--- config.mk ---
export PLATFORM = ihp-sg13g2
export DESIGN_NAME = multicycle_controller
export DESIGN_NICKNAME = d
export VERILOG_FILES = /design/src/rtl/arm_ctl_pkg.sv /design/src/rtl/cond_unit.sv /design/src/rtl/multicycle_controller.sv
export SDC_FILE = /design/constraint.sdc
export NUM_CORES = 1
export LEC_CHECK = 0
export BUFFER_PORTS_ARGS = -buffer_cell sg13g2_buf_4
export CELL_PAD_IN_SITES_DETAIL_PLACEMENT = 1
export CELL_PAD_IN_SITES_GLOBAL_PLACEMENT = 2
export CORE_MARGIN = 20
export CORE_UTILIZATION = 27
export CTS_BUF_LIST = sg13g2_buf_8
export DETAILED_ROUTE_END_ITERATION = 8
export PLACE_DENSITY_LB_ADDON = 0.1
export SETUP_SLACK_MARGIN = 0.1
export SYNTH_ARGS = -nofsm -noshare
export SYNTH_HDL_FRONTEND = slang
export SYNTH_SLANG_ARGS = --single-unit
export TNS_END_PERCENT = 30
--- constraint.sdc ---
create_clock -name clk -period 1 [get_ports clk]
set_input_delay 0.2 -clock clk [delete_from_list [all_inputs] [get_ports clk]]
set_output_delay 0.2 -clock clk [all_outputs]
set_load 0.01 [all_outputs]
--- src/rtl/arm_ctl_pkg.sv ---
// Shared types and decode helpers for the multicycle ARM control unit.
package arm_ctl_pkg;

  typedef enum logic [3:0] {
    S_FETCH  = 4'd0,
    S_DECODE = 4'd1,
    S_MEMADR = 4'd2,
    S_MEMRD  = 4'd3,
    S_MEMWB  = 4'd4,
    S_MEMWR  = 4'd5,
    S_EXECR  = 4'd6,
    S_EXECI  = 4'd7,
    S_ALUWB  = 4'd8,
    S_BRANCH = 4'd9,
    S_MULEX  = 4'd10
  } state_e;

  typedef enum logic [2:0] {
    ALU_ADD = 3'b000,
    ALU_SUB = 3'b001,
    ALU_AND = 3'b010,
    ALU_ORR = 3'b011,
    ALU_ADC = 3'b100
  } alu_ctl_e;

  // Data-processing cmd field encodings (instr[24:21])
  localparam logic [3:0] CMD_AND = 4'b0000;
  localparam logic [3:0] CMD_SUB = 4'b0010;
  localparam logic [3:0] CMD_ADD = 4'b0100;
  localparam logic [3:0] CMD_ADC = 4'b0101;
  localparam logic [3:0] CMD_CMP = 4'b1010;
  localparam logic [3:0] CMD_ORR = 4'b1100;

  // Condition codes (instr[31:28])
  localparam logic [3:0] COND_EQ = 4'b0000;
  localparam logic [3:0] COND_NE = 4'b0001;
  localparam logic [3:0] COND_CS = 4'b0010;
  localparam logic [3:0] COND_CC = 4'b0011;
  localparam logic [3:0] COND_MI = 4'b0100;
  localparam logic [3:0] COND_PL = 4'b0101;
  localparam logic [3:0] COND_VS = 4'b0110;
  localparam logic [3:0] COND_VC = 4'b0111;
  localparam logic [3:0] COND_HI = 4'b1000;
  localparam logic [3:0] COND_LS = 4'b1001;
  localparam logic [3:0] COND_GE = 4'b1010;
  localparam logic [3:0] COND_LT = 4'b1011;
  localparam logic [3:0] COND_GT = 4'b1100;
  localparam logic [3:0] COND_LE = 4'b1101;
  localparam logic [3:0] COND_AL = 4'b1110;
  localparam logic [3:0] COND_NV = 4'b1111;

  // Map a data-processing cmd onto the ALU operation; unlisted commands add.
  function automatic alu_ctl_e cmd_to_alu(input logic [3:0] cmd);
    alu_ctl_e res;
    case (cmd)
      CMD_SUB, CMD_CMP: res = ALU_SUB;
      CMD_AND:          res = ALU_AND;
      CMD_ORR:          res = ALU_ORR;
      CMD_ADC:          res = ALU_ADC;
      default:          res = ALU_ADD;
    endcase
    return res;
  endfunction

  // Only arithmetic operations produce meaningful C and V.
  function automatic logic alu_sets_cv(input alu_ctl_e op);
    return (op == ALU_ADD) || (op == ALU_SUB) || (op == ALU_ADC);
  endfunction

endpackage

--- src/rtl/cond_unit.sv ---
// Combinational evaluation of an ARM condition code against stored NZCV flags.
module cond_unit
  import arm_ctl_pkg::*;
(
  input  logic [3:0] i_cond,
  input  logic [3:0] i_flags,
  output logic       o_cond_ex
);

  logic w_n, w_z, w_c, w_v, w_ge;

  assign {w_n, w_z, w_c, w_v} = i_flags;
  assign w_ge = (w_n == w_v);

  // Decode all sixteen condition codes; NV is treated as never-execute.
  always_comb begin
    o_cond_ex = 1'b0;
    case (i_cond)
      COND_EQ: o_cond_ex = w_z;
      COND_NE: o_cond_ex = ~w_z;
      COND_CS: o_cond_ex = w_c;
      COND_CC: o_cond_ex = ~w_c;
      COND_MI: o_cond_ex = w_n;
      COND_PL: o_cond_ex = ~w_n;
      COND_VS: o_cond_ex = w_v;
      COND_VC: o_cond_ex = ~w_v;
      COND_HI: o_cond_ex = w_c & ~w_z;
      COND_LS: o_cond_ex = ~w_c | w_z;
      COND_GE: o_cond_ex = w_ge;
      COND_LT: o_cond_ex = ~w_ge;
      COND_GT: o_cond_ex = ~w_z & w_ge;
      COND_LE: o_cond_ex = w_z | ~w_ge;
      COND_AL: o_cond_ex = 1'b1;
      default: o_cond_ex = 1'b0;
    endcase
  end

endmodule

--- src/rtl/multicycle_controller.sv ---
// Multicycle ARM control unit: instruction sequencing FSM, NZCV flag register,
// condition gating and multiplier stall.
//
// state  | meaning
// FETCH  | read instruction at PC, load IR, PC <= PC+4
// DECODE | read registers, latch condition result
// MEMADR | compute load/store address
// MEMRD  | read data memory at ALU address
// MEMWB  | write loaded data to Rd (or PC)
// MEMWR  | write data memory
// EXECR  | data-processing, register operand
// EXECI  | data-processing, immediate operand
// ALUWB  | write ALU / multiplier result to Rd (or PC)
// BRANCH | PC <= PC+8+offset when condition holds
// MULEX  | multiplier busy for MUL_LATENCY cycles
module multicycle_controller
  import arm_ctl_pkg::*;
#(
  parameter int MUL_LATENCY = 2,
  parameter bit ENABLE_MUL  = 1'b1
) (
  input  logic       clk,
  input  logic       reset,
  input  logic [1:0] op,
  input  logic [5:0] funct,
  input  logic [3:0] cond,
  input  logic [3:0] rd,
  input  logic [3:0] instr74,
  input  logic [3:0] alu_flags,
  output logic       pc_write,
  output logic       adr_src,
  output logic       mem_write,
  output logic       ir_write,
  output logic       reg_write,
  output logic [1:0] alu_src_a,
  output logic [1:0] alu_src_b,
  output logic [1:0] result_src,
  output logic [1:0] imm_src,
  output logic [1:0] reg_src,
  output logic [2:0] alu_ctl,
  output logic [3:0] mul_ctl,
  output logic       carry,
  output logic       busy_mul
);

  state_e     r_state;
  logic [3:0] r_flags;
  logic       r_cond_ex;
  logic [3:0] r_mul_cnt;

  logic       w_cond_ex;
  logic       w_is_mul;
  logic       w_is_cmp;
  logic       w_rd_pc;
  logic       w_mul_last;
  logic       w_s_bit;
  logic       w_l_bit;
  logic       w_i_bit;
  alu_ctl_e   w_alu_dp;

  // The IR is held for the whole instruction, so decode from it directly.
  assign w_i_bit    = funct[5];
  assign w_s_bit    = funct[0];
  assign w_l_bit    = funct[0];
  assign w_is_mul   = ENABLE_MUL && (op == 2'b00) && (funct[5:4] == 2'b00) && (instr74 == 4'b1001);
  assign w_is_cmp   = (funct[4:1] == CMD_CMP);
  assign w_rd_pc    = (rd == 4'hF);
  assign w_alu_dp   = cmd_to_alu(funct[4:1]);
  assign w_mul_last = (r_mul_cnt == 4'(MUL_LATENCY - 1));

  assign imm_src = op;
  assign reg_src = {(op == 2'b01) && !w_l_bit, (op == 2'b10)};
  assign carry   = r_flags[1];

  cond_unit u_cond (
    .i_cond    (cond),
    .i_flags   (r_flags),
    .o_cond_ex (w_cond_ex)
  );

  // State sequencing, condition latch, flag commit and multiply cycle count.
  always_ff @(posedge clk or negedge reset) begin
    if (!reset) begin
      r_state   <= S_FETCH;
      r_flags   <= 4'b0000;
      r_cond_ex <= 1'b0;
      r_mul_cnt <= 4'd0;
    end else begin
      case (r_state)
        S_FETCH: r_state <= S_DECODE;
        S_DECODE: begin
          r_cond_ex <= w_cond_ex;
          case (op)
            2'b00: begin
              if (w_is_mul)     r_state <= S_MULEX;
              else if (w_i_bit) r_state <= S_EXECI;
              else              r_state <= S_EXECR;
            end
            2'b01:   r_state <= S_MEMADR;
            2'b10:   r_state <= S_BRANCH;
            default: r_state <= S_FETCH;
          endcase
        end
        S_MEMADR: r_state <= w_l_bit ? S_MEMRD : S_MEMWR;
        S_MEMRD:  r_state <= S_MEMWB;
        S_EXECR, S_EXECI: begin
          r_state <= S_ALUWB;
          if (w_s_bit && r_cond_ex) begin
            r_flags[3:2] <= alu_flags[3:2];
            if (alu_sets_cv(w_alu_dp)) r_flags[1:0] <= alu_flags[1:0];
          end
        end
        S_MULEX: begin
          if (w_mul_last) begin
            r_state   <= S_ALUWB;
            r_mul_cnt <= 4'd0;
            if (w_s_bit && r_cond_ex) r_flags[3:2] <= alu_flags[3:2];
          end else begin
            r_mul_cnt <= r_mul_cnt + 4'd1;
          end
        end
        default: r_state <= S_FETCH;
      endcase
    end
  end

  // Datapath controls decoded from the current state; writes gated by the latched condition.
  always_comb begin
    pc_write   = 1'b0;
    adr_src    = 1'b0;
    mem_write  = 1'b0;
    ir_write   = 1'b0;
    reg_write  = 1'b0;
    alu_src_a  = 2'b00;
    alu_src_b  = 2'b00;
    result_src = 2'b00;
    alu_ctl    = ALU_ADD;
    mul_ctl    = 4'b0000;
    busy_mul   = 1'b0;
    case (r_state)
      S_FETCH: begin
        ir_write   = 1'b1;
        pc_write   = 1'b1;
        alu_src_a  = 2'b01;
        alu_src_b  = 2'b10;
        result_src = 2'b10;
      end
      S_DECODE: begin
        alu_src_a  = 2'b01;
        alu_src_b  = 2'b10;
        result_src = 2'b10;
      end
      S_MEMADR: alu_src_b = 2'b01;
      S_MEMRD:  adr_src = 1'b1;
      S_MEMWR: begin
        adr_src   = 1'b1;
        mem_write = r_cond_ex;
      end
      S_MEMWB: begin
        result_src = 2'b01;
        reg_write  = r_cond_ex & ~w_rd_pc;
        pc_write   = r_cond_ex & w_rd_pc;
      end
      S_EXECR: alu_ctl = w_alu_dp;
      S_EXECI: begin
        alu_src_b = 2'b01;
        alu_ctl   = w_alu_dp;
      end
      S_ALUWB: begin
        // CMP only updates flags, so it never writes a destination.
        result_src = w_is_mul ? 2'b11 : 2'b00;
        reg_write  = r_cond_ex & ~w_is_cmp & ~w_rd_pc;
        pc_write   = r_cond_ex & ~w_is_cmp & w_rd_pc;
      end
      S_BRANCH: begin
        alu_src_b  = 2'b01;
        result_src = 2'b10;
        pc_write   = r_cond_ex;
      end
      S_MULEX: begin
        busy_mul = 1'b1;
        mul_ctl  = {1'b1, funct[3:1]};
      end
      default: ;
    endcase
  end

endmodule

==> flow_summary.toml, run 1 <==
[run_status]
outcome = "finished, violations left"
violations = "setup timing"

[grt]
antenna_found_initial = 0
grt_pass1_wl_mm = 8.55
gr-total-overflow = 0
grt_use_total_pct = 4.90
grt_max_degree = 9
grt_pass1_vias = 1304

[critical_path]
path_cells = "nand2b_2 > nor3_2 > buf_2 > and2_1 > buf_8"
cp_slowest_cell = "dfrbpq_2"
cp_data_required_time_ns = 0.80
endpoint_kind = "output pin"
cp.arrival_ns = 0.87
r2r_start = "r_state[2]"
startpoint_type = "register"
critPathKind = "register to output pin"
worstPathMaxFanout = 4
max_stage_delay_ns = 0.19
critPathLaunch = "r_state[2]"
r2r.worst_path.cells = 7

[floorplan]
die_h_um = 124
start_util_pct = 28.6
die_area_mm2 = 0.0153
n_tap_cell = 0
core_mm2 = 0.00659
die_w_um = 124
io_pins = 50
rows = 21

[layout]
nFillCells = 480
design_area_mm2 = 0.00312
area_growth_pct = 65.6
final_nets = 244
drive_above_1_share_pct = 42.4
diodes = 0
stdcell_count = 217

[synthesis]
synth-seq-area-share_pct = 33.8
synth.area.top_cells = "dfrbpq_1 (34%), mux2_1 (6.7%), nor2_1 (5.4%)"
ys_top_cells_by_count = "nor2_1 (14), dfrbpq_1 (13), inv_1 (11)"
avgSynthCellArea_um2 = 14.3
synth_nets = 158
yosysMostFrequentCell = "nor2_1"
ys_warn_count = 1
synth_top_cell_area_share_pct = 33.8
netlist_instances = 132
synth-main-ff-cell = "dfrbpq_1"
yosys_register_bits = 13
yosysUniqueCellTypes = 33
yosysTopAreaCell = "dfrbpq_1"
syn_area_mm2 = 0.00189

[min_path]
hp-start = "alu_flags[3]"
holdPathStages = 2
hp-class = "input port to register"

[drt]
dr.pass1.iters = 4
route.metal4.wl_um = 5
wirelength_mm = 5.34
metal2_length_mm = 3.03
viasPerCell = 5.14
drc = 0
dr_wl_metal3_mm = 2.30
wire_per_inst_um = 24.6
num_vias = 1116
top_layer = "Metal4"
drt_iter0_drc = 33
ant_nets = 0

[placed_design]
dpl_cell_area_mm2 = 0.00271
gp_congestion = 0.585
port-buffer-count = 48
dp_cells = 202
dp_hpwl_mm = 4.44
dp_slack_ns = -0.173

[sta]
slew_headroom_pct = 93.5
worstMarginPinSlew_ns = 0.162
fmax_mhz = 938
fin_ws_ns = -0.0658
maxSlewViolCount = 0
holdWs_ns = 0.265
setup_violations = 19
finClkSkew_ns = 0.000221
rsz0062_at_grt = "true"
min_period_ns = 1.07
finalHoldViolCount = 0
drv_fanout = 0
period_share_pct = 107

[run]
cap_violations = 0

[clocking]
tritoncts = "done"
cts_sinks = 13
clock_latency_ns = 0.13
clockBufferDepth = 2
cts_hold_buf = 0
cts-root-buf = "buf_8"
htreeDepth = 1
path_clk_slew_ns = 0.03
numCtsBuffers = 3

[power_and_ir_drop]
power_leakage_nw = 223
power.total_mw = 2.81
cellPowerDensity_mw_per_mm2 = 900
peakVddDrop_mv = 3.21
==> layout make-up <==
type | instances | area (um2) | area share, %
clock inverter | 1 | 5.44 | 0.174
tie | 1 | 7.26 | 0.232
multi-input combinational | 98 | 1140 | 36.5
timing repair buffer | 90 | 1190 | 38.2
sequential | 13 | 644 | 20.6
inverter | 11 | 61.7 | 1.98
clock buffer | 3 | 70.8 | 2.27
==> cells in the final DEF (no fill, tap or decap), types with 3 or more instances in the layout <==
cell type   n
nor2b_1     5
xnor2_1     7
o21ai_1     9
nand2_2     4
nor3_2      5
dfrbpq_2    4
nor2_1     10
nand3_1     5
buf_1      27
nand2_1     4
nor2_2      4
mux2_1      7
nand2b_1    3
nand4_1     4
a21oi_1     4
inv_1      11
and2_1      6
buf_8      14
buf_4      42
dfrbpq_1    9
buf_2       9
==> final timing paths <==
kind,end,slack (ns)
worst max-delay path,mul_ctl[1],-0.07
worst min-delay path,r_flags[3],0.26
max in group asynchronous,r_flags[3],0.53
worst max register to register,r_mul_cnt[3],-0.05
min in group asynchronous,r_mul_cnt[0],0.27
worst min register to register,r_mul_cnt[3],0.30
==> critical path, delay by kind of cell (launching register included) <==
family                 cells  cell delay, ns
buffers and inverters      2            0.20
DFF                        1            0.19
and+or+nand+nor            3            0.35
==> stage by stage <==
step | TNS, ns | utilization, %
after global routing | -2.28 | 47.4
after CTS | -0.886 | 46.8
final | -0.821 | 47.4
after global placement | -0.497 | 41.1
after floorplan | -0.267 | -
after detailed placement | -0.599 | 41.1
==> metal layers <==
metal,GRT usage [%],up-vias
Metal5,0,-
Metal4,0,0
Metal3,7.91,4
Metal2,12.2,493
Metal1,-,619
==> state kept, by name (all words and copies together), names as in the netlist <==
signal,cells
r_cond_ex,1
r_state,4
r_flags,4
r_mul_cnt,4
==> power breakdown <==
group / total [mW] / switching (mW) / internal, mW
sequential: 1.09 / 0.138 / 0.955
clock: 0.343 / 0.119 / 0.224
combinational: 1.38 / 0.601 / 0.774
total: 2.81 / 0.858 / 1.95
==> repair_timing <==
action                                  in CTS  in global routing
endpoints found under the setup margin      32                 32
pin swaps                                   14                  2
endpoints found under the hold margin        0                  0
setup buffers                               11                  0
resized for setup                           32                  8
==> cells by family after synthesis <==
kind of cell	synth area share [%]
buffers and inverters	9.62
muxes	8.76
and+or+nand+nor	33.0
xor gates and xnor gates	6.93
AOI/OAI and AO/OA	7.51
other	0.385
DFF	33.8
Note: power is estimated with default switching activity, not from simulation.
==> run 2: changes to the inputs <==
--- a/config.mk
+++ b/config.mk
@@ -12,7 +12,7 @@
 export CORE_UTILIZATION = 27
 export CTS_BUF_LIST = sg13g2_buf_8
 export DETAILED_ROUTE_END_ITERATION = 8
-export PLACE_DENSITY_LB_ADDON = 0.1
+export PLACE_DENSITY = 0.85
 export SETUP_SLACK_MARGIN = 0.1
 export SYNTH_ARGS = -nofsm -noshare
 export SYNTH_HDL_FRONTEND = slang
==> run 2 against run 1 <==
Against the previous run: the flow still finishes with violations (setup timing); routed wire length is 8.7% higher; clock-buffer cell count is the same; cell count decreased by 1.8%; first-iteration DRC count rose by 67%; power grew 0.98%; design area is 2.8% lower; critical path type is now input port to output pin; largest power group unchanged; highest routed layer unchanged.
==> flow_summary.toml, run 2 (synthesis results as in run 1) <==
[placed_design]
dp_hpwl_mm = 4.72
port-buffer-count = 48
dp_slack_ns = -0.119
dpl_cell_area_mm2 = 0.00268
dp_cells = 200
gp_congestion = 0.546

[run_status]
outcome = "finished, violations left"
violations = "setup timing"

[critical_path]
crit_path_frequent_cell = "nor3_2"
path_delay_family = "simple AND/OR/NAND/NOR gates"
cp_data_required_time_ns = 0.80
startpoint_type = "input port"
max_stage_delay_ns = 0.24
r2r.worst_path.cells = 7
path_depth = 6
reg2reg_slack_ns = -0.07
cp_slowest_cell = "and4_2"
endpoint_kind = "output pin"
critPathBufInv = 2
critPathKind = "input port to output pin"
path_cells = "buf_8 > nor4_2 > and4_2 > nor3_2 > nor3_2 > buf_4"
cp.arrival_ns = 0.89
worstPathMaxFanout = 3

[clocking]
clockBufferDepth = 2
cts-root-buf = "buf_8"
path_clk_slew_ns = 0.03
cts_hold_buf = 0
tritoncts = "done"
clock_latency_ns = 0.13
htreeDepth = 1
cts_sinks = 13
numCtsBuffers = 3

[drt]
num_vias = 1137
viasPerCell = 5.34
drt_iter0_drc = 55
ant_nets = 0
drc = 0
dr.pass1.iters = 4
wirelength_mm = 5.81
wire_per_inst_um = 27.3

[floorplan]
die_h_um = 124
start_util_pct = 28.6
io_pins = 50
core_mm2 = 0.00659
die_area_mm2 = 0.0153
n_tap_cell = 0
die_w_um = 124
rows = 21

[layout]
area_growth_pct = 60.9
final_util_pct = 46.0
final_nets = 240
stdcell_count = 213
drive_above_1_share_pct = 46.5
layout_commonest_cell = "buf_4"
top_regs = "r_flags: 4 flops, r_mul_cnt: 4 flops, r_state: 4 flops"
layout_common_cells = "buf_4 (42), buf_1 (24), buf_2 (12), buf_8 (11), inv_1 (10)"
seq_area_um2 = 651
multi_input_area_mm2 = 0.00115
diodes = 0
nFillCells = 477
design_area_mm2 = 0.00303

[run]
cap_violations = 0

[grt]
gr-total-overflow = 0
antenna_found_initial = 0
grt_pass1_vias = 1243
grt_use_total_pct = 4.86
grt_max_degree = 9
grt_pass1_wl_mm = 8.34

[min_path]
holdPathStages = 2
hp-class = "input port to register"

[sta]
maxSlewViolCount = 0
setup_violations = 19
fin_ws_ns = -0.0865
finalHoldViolCount = 0
worstMarginPinSlew_ns = 0.187
period_share_pct = 109
fmax_mhz = 920
min_period_ns = 1.09
slew_headroom_pct = 92.5
finClkSkew_ns = 0.00225
drv_fanout = 0
rsz0062_at_grt = "true"

[power_and_ir_drop]
power_leakage_nw = 226
peakVddDrop_mv = 7.36
cellPowerDensity_mw_per_mm2 = 936
==> run 2: cell count changes in the layout (fill, tap and decap cells not counted), sizes merged <==
cell  delta
buf      -4
==> run 2: repair_timing <==
item,CTS,global route
resized for setup,27,18
setup buffers,6,3
endpoints found under the setup margin,31,33
pin swaps,11,16
==> run 2: worst paths after layout <==
| path | startpoint | endpoint |
|---|---|---|
| max in group asynchronous | reset | r_cond_ex |
| hold reg to reg | r_mul_cnt[3] | r_mul_cnt[3] |
| hold / removal | alu_flags[2] | r_flags[2] |
| min in group asynchronous | reset | r_mul_cnt[2] |
| setup reg to reg | r_state[2] | r_flags[3] |
| setup / recovery | instr74[1] | result_src[1] |
==> run 2: where the power goes <==
| part | switching, mW | internal [mW] | total [mW] |
|---|---|---|---|
| sequential | 0.141 | 0.964 | 1.11 |
| clock | 0.119 | 0.224 | 0.344 |
| combinational | 0.635 | 0.754 | 1.39 |
==> run 2: routing by layer <==
layer,vias to the layer above,global-route usage (%),routed length (um)
Metal1,612,-,-
Metal2,517,13.4,3670
Metal3,8,6.83,2090
Metal4,0,0,46
Metal5,-,0,0
==> run 2: worst reg2reg max path: cells and delay by family (launching register included) <==
kind	cells	stage delay [ns]
buffers and inverters	2	0.17
AND/OR/NAND/NOR	3	0.31
flip-flops	1	0.20
AO/OA/AOI/OAI	1	0.10
multiplexers	1	0.18
==> run 2: layout make-up <==
class	instances	area share [%]
clock inverter	1	0.179
clock buffer	3	2.33
inverter	11	2.09
tie	1	0.239
sequential	13	21.5
timing repair buffer	86	35.6
multi-input combinational	98	38.0
==> run 2: through the flow <==
step	hold slack [ns]	TNS [ns]	power, mW
2_1_floorplan	0.260	-0.267	1.76
3_3_place_gp	0.274	-0.273	2.28
6_report	0.267	-0.854	2.84
4_1_cts	0.261	-0.766	2.74
5_1_grt	0.268	-2.12	3.00
3_5_place_dp	0.288	-0.583	2.31
==> run 3: changes to the inputs <==
--- a/config.mk
+++ b/config.mk
@@ -6,10 +6,8 @@
 export NUM_CORES = 1
 export LEC_CHECK = 0
 export BUFFER_PORTS_ARGS = -buffer_cell sg13g2_buf_4
-export CELL_PAD_IN_SITES_DETAIL_PLACEMENT = 1
-export CELL_PAD_IN_SITES_GLOBAL_PLACEMENT = 2
 export CORE_MARGIN = 20
-export CORE_UTILIZATION = 27
+export CORE_UTILIZATION = 46
 export CTS_BUF_LIST = sg13g2_buf_8
 export DETAILED_ROUTE_END_ITERATION = 8
 export PLACE_DENSITY = 0.85
==> run 3 against run 2 <==
Against the previous run: sequential power about the same; critical path depth increased by 1; the flow still finishes with violations (setup timing); cell count is 0.47% lower; non-clock buffer count is 1 lower; die area is 29% lower; first-iteration DRC count increased to 3.3 times the previous value; register-to-register slack worse by 0.09 ns; largest cell class unchanged; clock power up 7.6%; maximum frequency is 6.3% lower.
==> flow_summary.toml, run 3 (synthesis results as in run 1) <==
[run_status]
outcome = "finished, violations left"
violations = "setup timing"

[clocking]
cts-root-buf = "buf_8"
cts_hold_buf = 0
clockBufferDepth = 2
numCtsBuffers = 3
clock_latency_ns = 0.13
htreeDepth = 1
path_clk_slew_ns = 0.03
tritoncts = "done"
cts_sinks = 13

[placed_design]
dpl_cell_area_mm2 = 0.00265
dp_slack_ns = -0.202
gp_congestion = 0.499
port-buffer-count = 48
dp_hpwl_mm = 4.29

[critical_path]
worstPathMaxFanout = 3
cp.arrival_ns = 1.17
startpoint_type = "register"
path_cells = "nand2b_2 > nor3_2 > buf_1 > buf_2 > nand2_2 > a21oi_2 > mux2_1"
path_delay_family = "simple AND/OR/NAND/NOR gates"
max_stage_delay_ns = 0.20
endpoint_kind = "register"
cp_slowest_cell = "mux2_1"
cp_data_required_time_ns = 1.01
critPathKind = "register to register"
critPathBufInv = 2

[power_and_ir_drop]
cellPowerDensity_mw_per_mm2 = 959
power.total_mw = 2.96
power_leakage_nw = 85.0
peakVddDrop_mv = 15.2

[min_path]
hp-class = "input port to register"

[layout]
design_area_mm2 = 0.00309
diodes = 0
layout_common_cells = "buf_4 (43), buf_1 (26), buf_8 (13), inv_1 (10), nor2_1 (10)"
final_nets = 239
drive_above_1_share_pct = 42.9
area_growth_pct = 63.7
top_regs = "r_flags: 4 flops, r_mul_cnt: 4 flops, r_state: 4 flops"
layout_commonest_cell = "buf_4"
final_util_pct = 79.9

[sta]
drv_fanout = 0
min_period_ns = 1.16
holdWs_ns = 0.273
fin_ws_ns = -0.159
rsz0062_at_grt = "true"
setup_violations = 24
slew_headroom_pct = 91.8
maxSlewViolCount = 0
worstMarginPinSlew_ns = 0.205
finalHoldViolCount = 0
fmax_mhz = 863
finClkSkew_ns = 0.00194
period_share_pct = 116

[floorplan]
io_pins = 50
die_h_um = 104
die_w_um = 104
die_area_mm2 = 0.0108
start_util_pct = 48.8
n_tap_cell = 0
rows = 16
core_mm2 = 0.00386

[drt]
ant_nets = 0
drt_iter0_drc = 181
wirelength_mm = 6.46
metal2_length_mm = 3.72
dr_wl_metal3_mm = 2.26
drc = 0
route.metal4.wl_um = 471
viasPerCell = 6.23
num_vias = 1321
dr.pass1.iters = 4
wire_per_inst_um = 30.5

[grt]
grt_pass1_vias = 1272
grt_pass1_wl_mm = 9.57
gr-total-overflow = 0
grt_use_total_pct = 8.29
grt_max_degree = 9
antenna_found_initial = 0

[run]
cap_violations = 0
==> run 3: changes by cell type in the layout (fill, tap and decap cells not counted), moves of 2 or more <==
cell,previous run,this run
buf_1,24,26
buf_2,12,5
buf_8,11,13
dfrbpq_1,5,9
dfrbpq_2,8,4
nor2_1,8,10
nor2_2,6,4
==> run 3: metal layers <==
| layer | GRT usage (%) | part of all wire, % | vias up |
|---|---|---|---|
| Metal5 | 0 | 0 | - |
| Metal4 | 0 | 7.3 | 0 |
| Metal3 | 10.1 | 35 | 90 |
| Metal2 | 25.1 | 58 | 621 |
| Metal1 | - | - | 610 |
==> run 3: final cells by class <==
type	count	area [um2]
inverters	11	63.5
clock buffers	3	70.8
clock inverters	1	5.44
multi-input cells	98	1160
fillers	139	775
flip-flops and latches	13	644
repair buffers	85	1140
tie cells	1	7.26
==> run 3: what timing repair did <==
| item | CTS | global route |
|---|---|---|
| endpoints found under the setup margin | 30 | 32 |
| setup buffers | 6 | 6 |
| resized for setup | 33 | 10 |
| hold endpoints to repair | 0 | 0 |
| pin swaps | 15 | 7 |
==> run 3: power breakdown <==
part / switching [mW] / internal (mW)
sequential: 0.138 / 0.954
clock: 0.145 / 0.225
combinational: 0.703 / 0.795
total: 0.986 / 1.97
==> run 3: metrics by stage <==
| step | TNS (ns) | cells |
|---|---|---|
| floorplan | -0.267 | 132 |
| global placement | -0.360 | 196 |
| detailed placement | -0.503 | 196 |
| CTS | -0.561 | 206 |
| global route | -3.05 | 212 |
| finish | -1.67 | 212 |
==> run 3: worst paths after layout <==
check	start	end	slack, ns	cells past startpoint
worst max-delay path	r_state[2]	r_flags[3]	-0.16	7
min in group asynchronous	reset	r_cond_ex	0.28	1
worst min register to register	r_mul_cnt[2]	r_mul_cnt[2]	0.31	1
max in group asynchronous	reset	r_mul_cnt[2]	0.52	2
worst min-delay path	alu_flags[0]	r_flags[0]	0.27	2
worst max register to register	r_state[2]	r_flags[3]	-0.16	7
